==> src/rtl/dm_arbiter_pkg.sv <==
// rtl/dm_arbiter_pkg.sv - shared FSM encodings and port ids for the data memory arbiter
package dm_arbiter_pkg;

  typedef enum logic [1:0] {
    IDLE   = 2'd0,
    ACCESS = 2'd1,
    DONE   = 2'd2
  } state_t;

  localparam logic PORT_FETCH = 1'b0;
  localparam logic PORT_LSU   = 1'b1;

endpackage

==> src/rtl/dm_arbiter_if.sv <==
// rtl/dm_arbiter_if.sv - requester and memory-side signal bundle for dm_arbiter
interface dm_arbiter_if #(
  parameter int ADDR_W = 32,
  parameter int DATA_W = 32
);

  logic              req0;
  logic [ADDR_W-1:0] addr0;
  logic [DATA_W-1:0] rdata0;
  logic              ack0;
  logic              err0;

  logic              req1;
  logic              we1;
  logic [ADDR_W-1:0] addr1;
  logic [DATA_W-1:0] wdata1;
  logic [DATA_W-1:0] rdata1;
  logic              ack1;
  logic              err1;

  logic              mem_write;
  logic [ADDR_W-1:0] mem_address;
  logic [DATA_W-1:0] mem_wdata;
  logic [DATA_W-1:0] mem_rdata;

  modport slave (
    input  req0, addr0, req1, we1, addr1, wdata1, mem_rdata,
    output rdata0, ack0, err0, rdata1, ack1, err1,
    output mem_write, mem_address, mem_wdata
  );

  modport master (
    output req0, addr0, req1, we1, addr1, wdata1, mem_rdata,
    input  rdata0, ack0, err0, rdata1, ack1, err1,
    input  mem_write, mem_address, mem_wdata
  );

endinterface

==> src/rtl/dm_arbiter_rr_arb2.sv <==
// rtl/dm_arbiter_rr_arb2.sv - combinational two-way round-robin pick
module rr_arb2
  import dm_arbiter_pkg::*;
(
  input  logic i_req0,
  input  logic i_req1,
  input  logic i_last_grant,
  output logic o_valid,
  output logic o_grant
);

  // On a tie the port that did not win last time goes first.
  always_comb begin
    o_valid = i_req0 | i_req1;
    o_grant = PORT_FETCH;
    if (i_req0 && i_req1) begin
      o_grant = ~i_last_grant;
    end else if (i_req1) begin
      o_grant = PORT_LSU;
    end
  end

endmodule

==> src/rtl/dm_arbiter.sv <==
// rtl/dm_arbiter.sv - round-robin sharing of the single-port data memory between fetch and LSU
module dm_arbiter
  import dm_arbiter_pkg::*;
#(
  parameter int ADDR_W    = 32,
  parameter int DATA_W    = 32,
  parameter int MEM_BYTES = 4096
) (
  input  logic         clock,
  input  logic         reset_n,
  dm_arbiter_if.slave  bus
);

  state_t            r_state;
  state_t            w_next_state;
  logic              r_last_grant;
  logic              r_grant;
  logic              r_we;
  logic              r_err;
  logic              r_mem_write;
  logic [ADDR_W-1:0] r_mem_address;
  logic [DATA_W-1:0] r_mem_wdata;
  logic [DATA_W-1:0] r_rdata0;
  logic [DATA_W-1:0] r_rdata1;
  logic              r_ack0;
  logic              r_ack1;
  logic              r_err0;
  logic              r_err1;

  logic              w_valid;
  logic              w_grant;
  logic              w_we;
  logic              w_err;
  logic [ADDR_W-1:0] w_addr;
  logic [DATA_W-1:0] w_wdata;

  rr_arb2 u_rr_arb2 (
    .i_req0       (bus.req0),
    .i_req1       (bus.req1),
    .i_last_grant (r_last_grant),
    .o_valid      (w_valid),
    .o_grant      (w_grant)
  );

  // Fetch is read-only, so its write enable and write data are forced off.
  assign w_addr  = (w_grant == PORT_LSU) ? bus.addr1 : bus.addr0;
  assign w_we    = (w_grant == PORT_LSU) & bus.we1;
  assign w_wdata = (w_grant == PORT_LSU) ? bus.wdata1 : '0;
  assign w_err   = (w_addr >= ADDR_W'(MEM_BYTES));

  always_ff @(posedge clock) begin
    if (!reset_n) begin
      r_state <= IDLE;
    end else begin
      r_state <= w_next_state;
    end
  end

  always_comb begin
    w_next_state = IDLE;
    case (r_state)
      IDLE:    w_next_state = w_valid ? ACCESS : IDLE;
      ACCESS:  w_next_state = DONE;
      DONE:    w_next_state = IDLE;
      default: w_next_state = IDLE;
    endcase
  end

  always_ff @(posedge clock) begin
    if (!reset_n) begin
      r_last_grant  <= PORT_LSU;
      r_grant       <= PORT_FETCH;
      r_we          <= 1'b0;
      r_err         <= 1'b0;
      r_mem_write   <= 1'b0;
      r_mem_address <= '0;
      r_mem_wdata   <= '0;
      r_rdata0      <= '0;
      r_rdata1      <= '0;
      r_ack0        <= 1'b0;
      r_ack1        <= 1'b0;
      r_err0        <= 1'b0;
      r_err1        <= 1'b0;
    end else begin
      r_mem_write <= 1'b0;
      r_ack0      <= 1'b0;
      r_ack1      <= 1'b0;
      r_err0      <= 1'b0;
      r_err1      <= 1'b0;
      case (r_state)
        IDLE: begin
          if (w_valid) begin
            r_grant       <= w_grant;
            r_we          <= w_we;
            r_err         <= w_err;
            r_last_grant  <= w_grant;
            r_mem_address <= w_addr;
            r_mem_wdata   <= w_wdata;
            r_mem_write   <= w_we & ~w_err;
          end
        end
        // Read data is captured at the end of ACCESS so ack and rdata rise together in DONE.
        ACCESS: begin
          if (r_grant == PORT_FETCH) begin
            r_ack0 <= 1'b1;
            r_err0 <= r_err;
            if (r_err) begin
              r_rdata0 <= '0;
            end else if (!r_we) begin
              r_rdata0 <= bus.mem_rdata;
            end
          end else begin
            r_ack1 <= 1'b1;
            r_err1 <= r_err;
            if (r_err) begin
              r_rdata1 <= '0;
            end else if (!r_we) begin
              r_rdata1 <= bus.mem_rdata;
            end
          end
        end
        default: ;
      endcase
    end
  end

  assign bus.mem_write   = r_mem_write;
  assign bus.mem_address = r_mem_address;
  assign bus.mem_wdata   = r_mem_wdata;
  assign bus.rdata0      = r_rdata0;
  assign bus.rdata1      = r_rdata1;
  assign bus.ack0        = r_ack0;
  assign bus.ack1        = r_ack1;
  assign bus.err0        = r_err0;
  assign bus.err1        = r_err1;

endmodule

==> src/flat_wrapper.sv <==
// flat-port wrapper written by rule: the top's interface ports become plain ports
module dm_arbiter_flat import dm_arbiter_pkg::*;
#(
  parameter int ADDR_W    = 32,
  parameter int DATA_W    = 32,
  parameter int MEM_BYTES = 4096
)
  (clock, reset_n, bus_req0, bus_addr0, bus_req1, bus_we1, bus_addr1, bus_wdata1, bus_mem_rdata, bus_rdata0, bus_ack0, bus_err0, bus_rdata1, bus_ack1, bus_err1, bus_mem_write, bus_mem_address, bus_mem_wdata);
  dm_arbiter_if #(.ADDR_W(ADDR_W), .DATA_W(DATA_W)) bus_i ();
  input  logic clock;
  input  logic reset_n;
  input wire logic [$bits(bus_i.req0)-1:0] bus_req0;
  input wire logic [$bits(bus_i.addr0)-1:0] bus_addr0;
  input wire logic [$bits(bus_i.req1)-1:0] bus_req1;
  input wire logic [$bits(bus_i.we1)-1:0] bus_we1;
  input wire logic [$bits(bus_i.addr1)-1:0] bus_addr1;
  input wire logic [$bits(bus_i.wdata1)-1:0] bus_wdata1;
  input wire logic [$bits(bus_i.mem_rdata)-1:0] bus_mem_rdata;
  output wire logic [$bits(bus_i.rdata0)-1:0] bus_rdata0;
  output wire logic [$bits(bus_i.ack0)-1:0] bus_ack0;
  output wire logic [$bits(bus_i.err0)-1:0] bus_err0;
  output wire logic [$bits(bus_i.rdata1)-1:0] bus_rdata1;
  output wire logic [$bits(bus_i.ack1)-1:0] bus_ack1;
  output wire logic [$bits(bus_i.err1)-1:0] bus_err1;
  output wire logic [$bits(bus_i.mem_write)-1:0] bus_mem_write;
  output wire logic [$bits(bus_i.mem_address)-1:0] bus_mem_address;
  output wire logic [$bits(bus_i.mem_wdata)-1:0] bus_mem_wdata;
  assign bus_i.req0 = bus_req0;
  assign bus_i.addr0 = bus_addr0;
  assign bus_i.req1 = bus_req1;
  assign bus_i.we1 = bus_we1;
  assign bus_i.addr1 = bus_addr1;
  assign bus_i.wdata1 = bus_wdata1;
  assign bus_i.mem_rdata = bus_mem_rdata;
  assign bus_rdata0 = bus_i.rdata0;
  assign bus_ack0 = bus_i.ack0;
  assign bus_err0 = bus_i.err0;
  assign bus_rdata1 = bus_i.rdata1;
  assign bus_ack1 = bus_i.ack1;
  assign bus_err1 = bus_i.err1;
  assign bus_mem_write = bus_i.mem_write;
  assign bus_mem_address = bus_i.mem_address;
  assign bus_mem_wdata = bus_i.mem_wdata;
  dm_arbiter #(.ADDR_W(ADDR_W), .DATA_W(DATA_W), .MEM_BYTES(MEM_BYTES)) u_core (.clock(clock), .reset_n(reset_n), .bus(bus_i));
endmodule
==> config.mk <==
export PLATFORM = asap7
export DESIGN_NAME = dm_arbiter_flat
export DESIGN_NICKNAME = d
export VERILOG_FILES = /design/src/rtl/dm_arbiter_pkg.sv /design/src/rtl/dm_arbiter_if.sv /design/src/rtl/dm_arbiter_rr_arb2.sv /design/src/rtl/dm_arbiter.sv /design/src/flat_wrapper.sv
export SDC_FILE = /design/constraint.sdc
export NUM_CORES = 1
export LEC_CHECK = 0
export ABC_AREA = 1
export ABC_CLOCK_PERIOD_IN_PS = 1210
export BUFFER_PORTS_ARGS = -buffer_cell BUFx4_ASAP7_75t_R
export CELL_PAD_IN_SITES_DETAIL_PLACEMENT = 1
export CELL_PAD_IN_SITES_GLOBAL_PLACEMENT = 1
export CORE_MARGIN = 1.5
export CORE_UTILIZATION = 35
export CORNER = WC
export DETAILED_ROUTE_END_ITERATION = 8
export PLACE_DENSITY = 0.74
export SYNTH_ARGS = -nofsm -noshare
export SYNTH_HDL_FRONTEND = slang
export SYNTH_SLANG_ARGS = --single-unit
==> constraint.sdc <==
# times in ps, capacitances in fF
create_clock -name clock -period 1210 [get_ports clock]
set_input_delay 121 -clock clock [delete_from_list [all_inputs] [get_ports clock]]
set_output_delay 121 -clock clock [all_outputs]
set_load 1 [all_outputs]
Yosys cells after proc, flatten, opt, wreduce, memory -nomap -nowiden. Index checks and enable logic that the tools add are counted. Widths: inputs -> output; s select.

Register bits after elaboration: 139. Input bits: 133. Memory bits (writable): 0. Word-level logic and storage cells: 44. Bits in read-only memories: 0. Memories: 0. Output and inout bits: 133. Bits in latches: 0.

Multiplexer cells: 10. Multipliers: 0. Add/sub/neg operators: 0. Bitwise gates (word level): 8. Shift-type cells: 0. Divide/modulo/power cells: 0. Reduce and logical (&&, ||, !) cells: 9. Equality and inequality tests: 2. Order comparisons: 1.

Operators by type and width (number): $mux 32 (4); $ge 32x13->1 const B (1); $reduce_and 3->1 (4); $mux 1 (5); $not 1->1 (5); $pmux 2 s2 (1); $reduce_and 2->1 (2); $reduce_or 3->1 (1); $and 1x1->1 (2); $eq 2x1->1 const B (1); $logic_not 2->1 (1); $ne 2x2->1 const B (1); $logic_and 1x1->1 (1); $or 1x1->1 (1).

Depth between registers and ports, before layout. Gate-level depths: netlist (run 1).

Depth after elaboration: 6. Depth in mapped cells: 10. Gate-level depth less buffers: 9.

By module. From an unflattened synthesis (run 1), not the netlist that was laid out.

Cell total of the unflattened synthesis: 759. Area, all modules: 94.274 um^2.

By module, submodules not included: dm_arbiter (times used 1, area each 94.012 um^2, cells an instance 756, seq. area each 40.532 um^2); rr_arb2 (times used 1, area each 0.262 um^2, cells an instance 3, seq. area each 0.000 um^2).

Worst setup path before layout (run 1). Ideal clock, no wire load.

Path type: input port to flip-flop. From: input bus_req0. To: register u_core.r_mem_write, in the netlist u_core.bus.mem_write. Buffers on the path: 1. Arrival: 408.6 ps. Setup time: 28.1 ps. Path slack: 773.2 ps. Stages on the path: 10. Required time: 1181.9 ps. Path through: INVx1 -> OAI21x1 -> BUFx6f -> NOR2x1 -> NOR2x1 -> NAND2x1 -> NOR2x1 -> NAND2x1 -> NOR3x1 -> AND2x2.

Longest elaborated chain between the ends: 6. Elaborated cells on any way between the ends: 9. Those cells by class: 1 x order compare; 2 x mux; 4 x bitwise; 2 x reduce/logical.

RTL lines: start, declared (line flat_wrapper.sv:12) `input wire logic [$bits(bus_i.req0)-1:0] bus_req0;`; $logic_and 1x1->1 (line dm_arbiter_rr_arb2.sv:16) `if (i_req0 && i_req1) begin`; $mux 1 (line dm_arbiter_rr_arb2.sv:16); $mux 32 (line dm_arbiter.sv:46) `assign w_addr = (w_grant == PORT_LSU) ? bus.addr1 : bus.addr0;`; $ge 32x13->1 (line dm_arbiter.sv:49) `assign w_err = (w_addr >= ADDR_W'(MEM_BYTES));`; $not 1->1 (line dm_arbiter.sv:99) `r_mem_write <= w_we & ~w_err;`; $and 1x1->1 (line dm_arbiter.sv:99); end signal, assigned (line dm_arbiter.sv:99); end, declared (line dm_arbiter.sv:20) `logic r_mem_write;`.

Parallel ways exist; a longest one is shown, timed or not. A chain may end at the register's enable or synchronous reset.

Worst setup path in the final report (run 1).
From: register u_core.r_err. To: register u_core.r_rdata1[11], in the netlist u_core.bus.rdata1[11].

Longest elaborated chain between the ends: 2. Elaborated cells on any way between the ends: 3. Those cells by class: 1 x eq/ne; 1 x mux; 1 x reduce/logical.

RTL lines: start, declared (line dm_arbiter.sv:19) `logic r_err;`; start signal, assigned (line dm_arbiter.sv:95) `r_err <= w_err;`; $ne 2x2->1 (no line); $reduce_and 3->1 (no line); end signal, assigned (line dm_arbiter.sv:118) `r_rdata1 <= bus.mem_rdata;`; end, declared (line dm_arbiter.sv:24) `logic [DATA_W-1:0] r_rdata1;`.

Parallel ways exist; a longest one is shown, timed or not.

==> flow_summary_export.csv, run 1 <==
group,metric,value,unit
sta,slew_headroom,0.2412,
placement,gp_congestion,0.5238,
routing,drt_wl_total,2434,µm
sta,worst_slack,625.4,ps
layout,layout_common_cells,"266 x BUFx4, 158 x INVx1, 152 x OA21x2",
sta,setup_tns,0,ps
routing,ant_nets,0,
floorplanning,fp.dieW,19.19,µm
floorplanning,row_count,59,
routing,dr_wl_m3,967,µm
grt,grt_max_degree,71,
yosys,yosysUniqueCellTypes,21,
layout,fin_area,122.4,µm²
routing,drc_errors,0,
sta,fin_crit,584.6,ps
pwr,power_frac_seq,0.391,
cts,clk_latency,123,ps
routing,firstDrtPassIters,4,
yosys,synth.net_count,897,
cts,h-tree-depth,4,
job,maxCapViolCount,0,
placement,placed_area,115.6,µm²
layout,finalNonFillerCells,1091,
cts,cts_tree,"done",
worst_setup_path,crit_fanout,35,
worst_setup_path,startpoint_type,"register",
pwr,p_leak,1782,nW
routing,drt-initial-drc-count,106,
worst_setup_path,worstSetupPathType,"reg2reg",
sta,timing.hold.ws,36.80,ps
floorplanning,die_h,19.19,µm
pwr,p_switching,78.99,µW
routing,wl_m4,313,µm
sta,worstMarginPinSlew,242.8,ps
yosys,postSynthAreaPerCell,0.1201,µm²
floorplanning,core,257.2,µm²
placement,hpwl,1830,µm
routing,vias,6879,
floorplanning,dieArea,368.3,µm²
cts,clk_pin_slew,26,ps
floorplanning,initial_core_util,0.3568,
layout,antennaDiodeCount,0,
sta,finClkSkew,7.577,ps
worst_setup_path,critPathRequiredTime,1310,ps
yosys,syn-instance-count,764,
layout,syn_to_final_growth,33.41,%
yosys,synth_warnings,1,
pwr,p_int,233.0,µW
layout,drive_above_1_share,0.5252,
cts,ctsHoldBuffers,0,
cts,cts_buffers,17,
yosys,ys_seq_elements,139,
grt,track_usage,0.07923,
sta,fin_crit_sh,0.4831,
placement,dp.cells,1059,
placement,dp_slack,615.8,ps
pwr,power_frac_clock,0.401,
floorplanning,boundaryPins,266,
yosys,synth_seq_area_share,0.4417,
pwr,power_frac_comb,0.207,
sta,hold_viol,0,
pwr,powerDensity,2563,mW/mm²
cts,cts_sinks,139,
layout,fin_util,0.4760,
cts,cts_max_path_buffers,2,
placement,io_buffer_count,265,
grt,grt_pass1_vias,6715,
cts,cts_setup_buffers,0,
grt,grt_overflow,0,
worst_setup_path,worstPathArrival,684,ps
pwr,total_power,313.7,µW
hold_path,hp-class,"in2reg",
sta,setup_viol,0,
routing,wl_per_cell,2.231,µm
cts,cts_resized,0,
pwr,ir_drop,1.079,mV
worst_setup_path,end_kind,"register",
grt,grt_pass1_wl,3691,µm
pwr,switching_share,0.2518,
sta,drv_slew,0,
layout,num-nets-final,1093,
sta,fmax,1711,MHz
sta,rsz0062_at_grt,"false",
cts,clk_root_buffer_cell,"BUFx4",
routing,drt-vias-per-instance,6.305,
yosys,synth_area,91.77,µm²
routing,m2_length,981,µm
layout,final_common_cell,"BUFx4",
run_status,outcome,"finished, final reports clean",
[path summary, 6_finish.rpt]
| path | end | slack, ps | start | cells after the start |
|---|---|---|---|---|
| setup / recovery | u_core.bus.rdata1[11] | 625 | u_core.r_err | 6 |
| hold / removal | u_core.bus.mem_wdata[25] | 37 | bus_wdata1[25] | 2 |
| setup reg to reg | u_core.bus.rdata1[11] | 625 | u_core.r_err | 6 |
| hold reg to reg | u_core.bus.err0 | 93 | u_core.r_grant | 1 |
[worst max-delay path, cell delays in order (launching register included)]
cell      delay (ps)
DFFHQNx2         167
AOI21x1           48
NAND2x1           19
BUFx2             87
INVx2            128
OA21x2            68
OA21x2            32
[per-layer routing]
metal	part of all wire	track usage	vias up
M7	0	0	-
M6	0	0	0
M5	0.071	0.03404	0
M4	0.13	0.05315	154
M3	0.40	0.1349	410
M2	0.40	0.1725	3530
M1	-	-	2785
[flip-flops by register name, indices dropped and copies added (netlist names), 2 cells and up]
signal	cells
u_core.r_state	2
u_core.bus.rdata0	32
u_core.bus.mem_wdata	32
u_core.bus.mem_address	32
u_core.bus.rdata1	32
[cells in the mapped netlist (all sizes together)]
master / count / area share
NOR2: 49 / 0.047
OA211: 12 / 0.015
DFFHQN: 139 / 0.44
AND3: 3 / 0.0029
BUF: 95 / 0.079
AO32: 33 / 0.042
OA21: 152 / 0.17
INV: 162 / 0.077
NOR3: 1 / 0.0017
AO21: 34 / 0.032
AOI21: 28 / 0.036
OAI21: 3 / 0.0038
OR3: 1 / 0.00095
NAND2: 12 / 0.011
NAND3: 2 / 0.0035
AND2: 38 / 0.036
[area by class of cell]
| type | count | area (µm²) |
|---|---|---|
| well taps | 118 | 3.441 |
| inverters | 162 | 7.159 |
| clock inverters | 9 | 1.604 |
| multi-input cells | 368 | 36.84 |
| clock buffers | 23 | 5.263 |
| flip-flops and latches | 139 | 40.55 |
| fillers | 1738 | 134.8 |
| repair buffers | 272 | 27.57 |
[power by group through the flow]
stage	logic, mW	clock network [mW]	registers, mW
CTS	0.0662	0.127	0.123
detailed placement	0.0659	0	0.126
finish	0.0651	0.126	0.123
global route	0.0690	0.131	0.123
global placement	0.0657	0	0.126
floorplan	0.0427	0	0.126
[cell families (layout without fill, tap and decap cells)]
group / after synthesis / after routing / share of synthesized area
buf+inv: 257 / 466 / 0.1568
simple gates: 106 / 106 / 0.1034
flops: 139 / 139 / 0.4417
compound gates: 262 / 262 / 0.2981
Power figures use the tool's default switching activity.
==> run 2, diff against run 1 <==
--- a/config.mk
+++ b/config.mk
@@ -6,7 +6,7 @@
 export NUM_CORES = 1
 export LEC_CHECK = 0
 export ABC_AREA = 1
-export ABC_CLOCK_PERIOD_IN_PS = 1210
+export ABC_CLOCK_PERIOD_IN_PS = 590
 export BUFFER_PORTS_ARGS = -buffer_cell BUFx4_ASAP7_75t_R
 export CELL_PAD_IN_SITES_DETAIL_PLACEMENT = 1
 export CELL_PAD_IN_SITES_GLOBAL_PLACEMENT = 1
==> constraint.sdc (replaced) <==
# times in ps, capacitances in fF
create_clock -name clock -period 590 [get_ports clock]
set_input_delay 59 -clock clock [delete_from_list [all_inputs] [get_ports clock]]
set_output_delay 59 -clock clock [all_outputs]
set_load 1 [all_outputs]
==> flow_summary_export.csv, run 2 (same netlist as run 1, synthesis figures left out) <==
group,metric,value,unit
run_status,outcome,"finished, final reports clean",
sta,fmax,2265,MHz
placement,io_buffer_count,265,
grt,grt_max_degree,68,
grt,track_usage,0.08421,
sta,rsz0062_at_grt,"false",
worst_setup_path,cp_slowest_cell,"DFFHQNx1",
worst_setup_path,crit_chain,"OAI21x1 > BUFx5 > NOR2x1 > AND2x2 > AO32x1",
pwr,p_int,461.8,µW
sta,fin_crit,441.6,ps
sta,drv_slew,0,
sta,setup_viol,0,
routing,ant_nets,0,
worst_setup_path,critPathRequiredTime,704,ps
sta,worstMarginPinSlew,227.2,ps
worst_setup_path,worstSetupPathType,"reg2reg",
cts,cts_sinks,139,
routing,wl_per_cell,2.238,µm
pwr,power_frac_comb,0.221,
sta,slew_headroom,0.2899,
floorplanning,core,257.2,µm²
routing,drc_errors,0,
sta,timing.hold.ws,8.291,ps
layout,syn_to_final_growth,38.69,%
grt,grt_overflow,0,
cts,clk_root_buffer_cell,"BUFx4",
routing,wl_m4,332,µm
placement,placed_area,115.8,µm²
cts,ctsHoldBuffers,61,
cts,cts_buffers,17,
cts,cts_tree,"done",
placement,gp_congestion,0.5251,
routing,drt-vias-per-instance,6.228,
worst_setup_path,end_kind,"register",
floorplanning,initial_core_util,0.3568,
pwr,p_leak,1836,nW
layout,layout_common_cells,"266 x BUFx4, 158 x INVx1, 152 x OA21x2",
pwr,power_frac_seq,0.395,
worst_setup_path,crit_family,"simple AND/OR/NAND/NOR gates",
worst_setup_path,crit_fanout,36,
hold_path,hp-class,"in2reg",
pwr,ir_drop,2.129,mV
pwr,powerDensity,4976,mW/mm²
cts,clk_pin_slew,25,ps
floorplanning,row_count,59,
floorplanning,die_h,19.19,µm
routing,drt-initial-drc-count,96,
layout,drive_above_1_share,0.5553,
routing,m2_length,976,µm
routing,vias,7206,
routing,firstDrtPassIters,4,
routing,dr_wl_m3,1112,µm
cts,clk_latency,123,ps
worst_setup_path,worstPathArrival,555,ps
placement,hpwl,1840,µm
layout,num-nets-final,1159,
cts,cts_resized,0,
worst_setup_path,r2r-start,"u_core.r_last_grant",
worst_setup_path,slowest_delay,103,ps
layout,fillCellCount,1779,
cts,cts_max_path_buffers,2,
pwr,p_switching,169.6,µW
worst_setup_path,critPathBufInv,1,
layout,antennaDiodeCount,0,
grt,grt_pass1_vias,7071,
layout,fin_area,127.3,µm²
job,maxCapViolCount,0,
floorplanning,fp.dieW,19.19,µm
pwr,power_frac_clock,0.384,
hold_path,worstHoldStart,"bus_we1",
sta,hold_viol,0,
sta,fin_crit_sh,0.7485,
grt,grt_pass1_wl,3895,µm
layout,final_common_cell,"BUFx4",
routing,drt_wl_total,2589,µm
cts,h-tree-depth,4,
sta,setup_tns,0,ps
sta,finClkSkew,7.985,ps
worst_setup_path,startpoint_type,"register",
floorplanning,boundaryPins,266,
pwr,switching_share,0.2679,
floorplanning,dieArea,368.3,µm²
worst_setup_path,critPathLaunch,"u_core.r_last_grant",
cts,cts_setup_buffers,0,
pwr,total_power,633.2,µW
run 2: cell types whose count changed in the layout (fill, tap and decap cells not counted), moves of 2 or more:
cell	previous run	this run
BUFx2	8	71
INVx5	0	4
BUFx24	4	2
INVx6	4	2
run 2: power by group through the flow:
| stage | combinational (mW) | sequential, mW | clock, mW |
|---|---|---|---|
| after global routing | 0.149 | 0.251 | 0.252 |
| final | 0.140 | 0.250 | 0.243 |
| after CTS | 0.141 | 0.250 | 0.245 |
| after detailed placement | 0.135 | 0.258 | 0 |
| after floorplan | 0.0867 | 0.257 | 0 |
| after global placement | 0.135 | 0.257 | 0 |
run 2: final cells by class:
class                      instances  area, µm²  share of cell area
inverter                         162      7.159             0.05625
clock buffer                      20      4.447             0.03494
clock inverter                    12      2.347             0.01844
tap                              118      3.441             0.02704
sequential                       139      40.55              0.3186
timing repair buffer             338      32.48              0.2552
multi-input combinational        368      36.84              0.2895
run 2: stage by stage:
step           instances  worst slack (ps)  utilization
2_1_floorplan        764             176.5            -
3_3_place_gp        1061             126.3       0.4503
3_5_place_dp        1061             124.4       0.4503
4_1_cts             1154             155.0       0.4940
5_1_grt             1157             127.5       0.4948
6_report            1157             148.4       0.4948
run 2: routing by layer:
layer,GRT usage,part of all wire,up-vias
M2,0.1740,0.38,3717
M4,0.05675,0.13,165
M7,0,0,-
M6,0,0,0
M1,-,-,2917
M3,0.1538,0.43,405
M5,0.03241,0.065,2
run 2: final timing paths:
path	endpoint	slack (ps)	depth (start not counted)
worst max-delay path	u_core.bus.mem_wdata[12]	148	5
worst min-delay path	u_core.r_we	8	3
worst max register to register	u_core.bus.mem_wdata[12]	148	5
worst min register to register	u_core.bus.err0	92	1
run 2: worst register-to-register path, stage by stage, from the launching register on:
cell and delay (ps):
DFFHQNx1 103, OAI21x1 30, BUFx5 80, NOR2x1 51
AND2x2 82, AO32x1 87
==> run 3, diff against run 2 <==
--- a/config.mk
+++ b/config.mk
@@ -6,7 +6,7 @@
 export NUM_CORES = 1
 export LEC_CHECK = 0
 export ABC_AREA = 1
-export ABC_CLOCK_PERIOD_IN_PS = 590
+export ABC_CLOCK_PERIOD_IN_PS = 440
 export BUFFER_PORTS_ARGS = -buffer_cell BUFx4_ASAP7_75t_R
 export CELL_PAD_IN_SITES_DETAIL_PLACEMENT = 1
 export CELL_PAD_IN_SITES_GLOBAL_PLACEMENT = 1
==> constraint.sdc (replaced) <==
# times in ps, capacitances in fF
create_clock -name clock -period 440 [get_ports clock]
set_input_delay 44 -clock clock [delete_from_list [all_inputs] [get_ports clock]]
set_output_delay 44 -clock clock [all_outputs]
set_load 1 [all_outputs]
==> flow_summary_export.csv, run 3 (same netlist as run 1, synthesis figures left out) <==
group,metric,value,unit
worst_setup_path,crit_chain,"INVx1 > NAND2x1 > BUFx5 > AOI21x1 > BUFx2 > NOR2x1 > NAND2x1 > NOR2x1 > NAND2x1 > NOR3x1 > AOI21x1",
worst_setup_path,cp_slowest_cell,"DFFHQNx1",
worst_setup_path,r2r-start,"u_core.r_last_grant",
layout,drive_above_1_share,0.5789,
layout,final_common_cell,"BUFx4",
layout,syn_to_final_growth,44.04,%
floorplanning,core,257.2,µm²
layout,fillCellCount,1822,
sta,drv_slew,0,
grt,grt_max_degree,41,
pwr,powerDensity,6672,mW/mm²
layout,antennaDiodeCount,0,
cts,cts_sinks,139,
routing,ant_nets,0,
cts,cts_tree,"done",
sta,slew_headroom,0.3704,
grt,grt_pass1_wl,4056,µm
cts,cts_setup_buffers,0,
placement,hpwl,1930,µm
routing,drc_errors,0,
cts,clk_latency,124,ps
routing,drt-initial-drc-count,144,
cts,cts_buffers,17,
sta,timing.hold.ws,3.544,ps
pwr,ir_drop,2.924,mV
sta,worst_slack,29.77,ps
job,maxCapViolCount,0,
sta,worstMarginPinSlew,201.5,ps
worst_setup_path,rrSetupSlack,30,ps
worst_setup_path,crit_top_cell,"NAND2x1",
routing,drt-vias-per-instance,6.193,
grt,track_usage,0.08735,
floorplanning,die_h,19.19,µm
hold_path,min_to,"u_core.bus.mem_address[27]",
sta,setup_viol,0,
sta,fin_crit_sh,0.9323,
floorplanning,boundaryPins,266,
hold_path,hp-class,"in2reg",
cts,cts_max_path_buffers,2,
grt,grt_overflow,0,
sta,setup_tns,0,ps
sta,finClkSkew,7.806,ps
worst_setup_path,startpoint_type,"register",
floorplanning,fp.dieW,19.19,µm
worst_setup_path,slowest_delay,97,ps
floorplanning,row_count,59,
routing,firstDrtPassIters,4,
worst_setup_path,worstSetupPathType,"reg2reg",
worst_setup_path,r2r-end,"u_core.r_err",
floorplanning,initial_core_util,0.3568,
routing,vias,7524,
layout,fin_util,0.5139,
placement,dp_slack,37.69,ps
routing,drt_wl_total,2715,µm
worst_setup_path,crit_fanout,18,
layout,layout_common_cells,"266 x BUFx4, 158 x INVx1, 152 x OA21x2",
pwr,p_leak,1919,nW
cts,h-tree-depth,4,
layout,num-nets-final,1217,
grt,grt_pass1_vias,7468,
pwr,total_power,881.9,µW
hold_path,worstHoldStart,"bus_addr1[27]",
worst_setup_path,worstPathArrival,508,ps
sta,hold_viol,0,
worst_setup_path,ff2ff_path_depth,11,
sta,fin_crit,410.2,ps
floorplanning,dieArea,368.3,µm²
worst_setup_path,end_kind,"register",
hold_path,hold_depth,4,
run_status,outcome,"finished, final reports clean",
worst_setup_path,critPathRequiredTime,538,ps
placement,io_buffer_count,265,
routing,wl_per_cell,2.235,µm
cts,clk_pin_slew,25,ps
sta,rsz0062_at_grt,"false",
sta,fmax,2438,MHz
placement,gp_congestion,0.5269,
cts,clk_root_buffer_cell,"BUFx4",
[run 3: timing repair]
action,CTS,global route
hold buffers,110,3
hold endpoints to repair,60,3
resized for setup,0,0
[run 3: how the worst max path moves through the flow]
stage	startpoint	end	slack, ps	cells past startpoint
floorplan	u_core.r_last_grant	u_core.r_err	26	9
global placement	u_core.r_last_grant	u_core.r_err	46	8
detailed placement	u_core.r_last_grant	u_core.r_err	38	8
CTS	u_core.r_last_grant	u_core.r_err	27	11
global route	u_core.r_last_grant	u_core.r_err	8	11
finish	u_core.r_last_grant	u_core.r_err	30	11
[run 3: cell type report]
cell class | instances | area, µm² | share of cell area
clock inverters | 9 | 1.779 | 0.01346
repair buffers | 396 | 37.11 | 0.2807
inverters | 162 | 7.159 | 0.05416
flip-flops and latches | 139 | 40.55 | 0.3068
multi-input cells | 368 | 36.84 | 0.2787
clock buffers | 23 | 5.307 | 0.04015
well taps | 118 | 3.441 | 0.02603
[run 3: where the power goes]
group	internal [mW]	switching, mW	leakage, nW	total (mW)
Clock	0.213	0.136	129	0.348
Combinational	0.114	0.0823	1420	0.198
Sequential	0.328	0.00695	373	0.335
Total	0.655	0.225	1920	0.882
[run 3: per-layer routing]
| metal | track usage | vias to the layer above | wire length (µm) |
|---|---|---|---|
| M7 | 0 | - | 0 |
| M6 | 0 | 0 | 0 |
| M5 | 0.04013 | 2 | 194 |
| M4 | 0.05210 | 168 | 320 |
| M3 | 0.1597 | 434 | 1156 |
| M2 | 0.1805 | 3887 | 1044 |
| M1 | - | 3033 | - |
[run 3: metrics by stage]
stage / cells / area [µm²]
final: 1215 / 132.2
after global routing: 1215 / 132.2
after CTS: 1212 / 132.0
after detailed placement: 1070 / 116.9
after global placement: 1070 / 116.9
after floorplan: 764 / 91.77
[run 3: worst max-delay path: cells and delay by family, from the launching register on]
| kind | cells | cell delay, ps |
|---|---|---|
| flops | 1 | 97 |
| compound gates | 2 | 44 |
| simple gates | 6 | 132 |
| buf+inv | 3 | 110 |
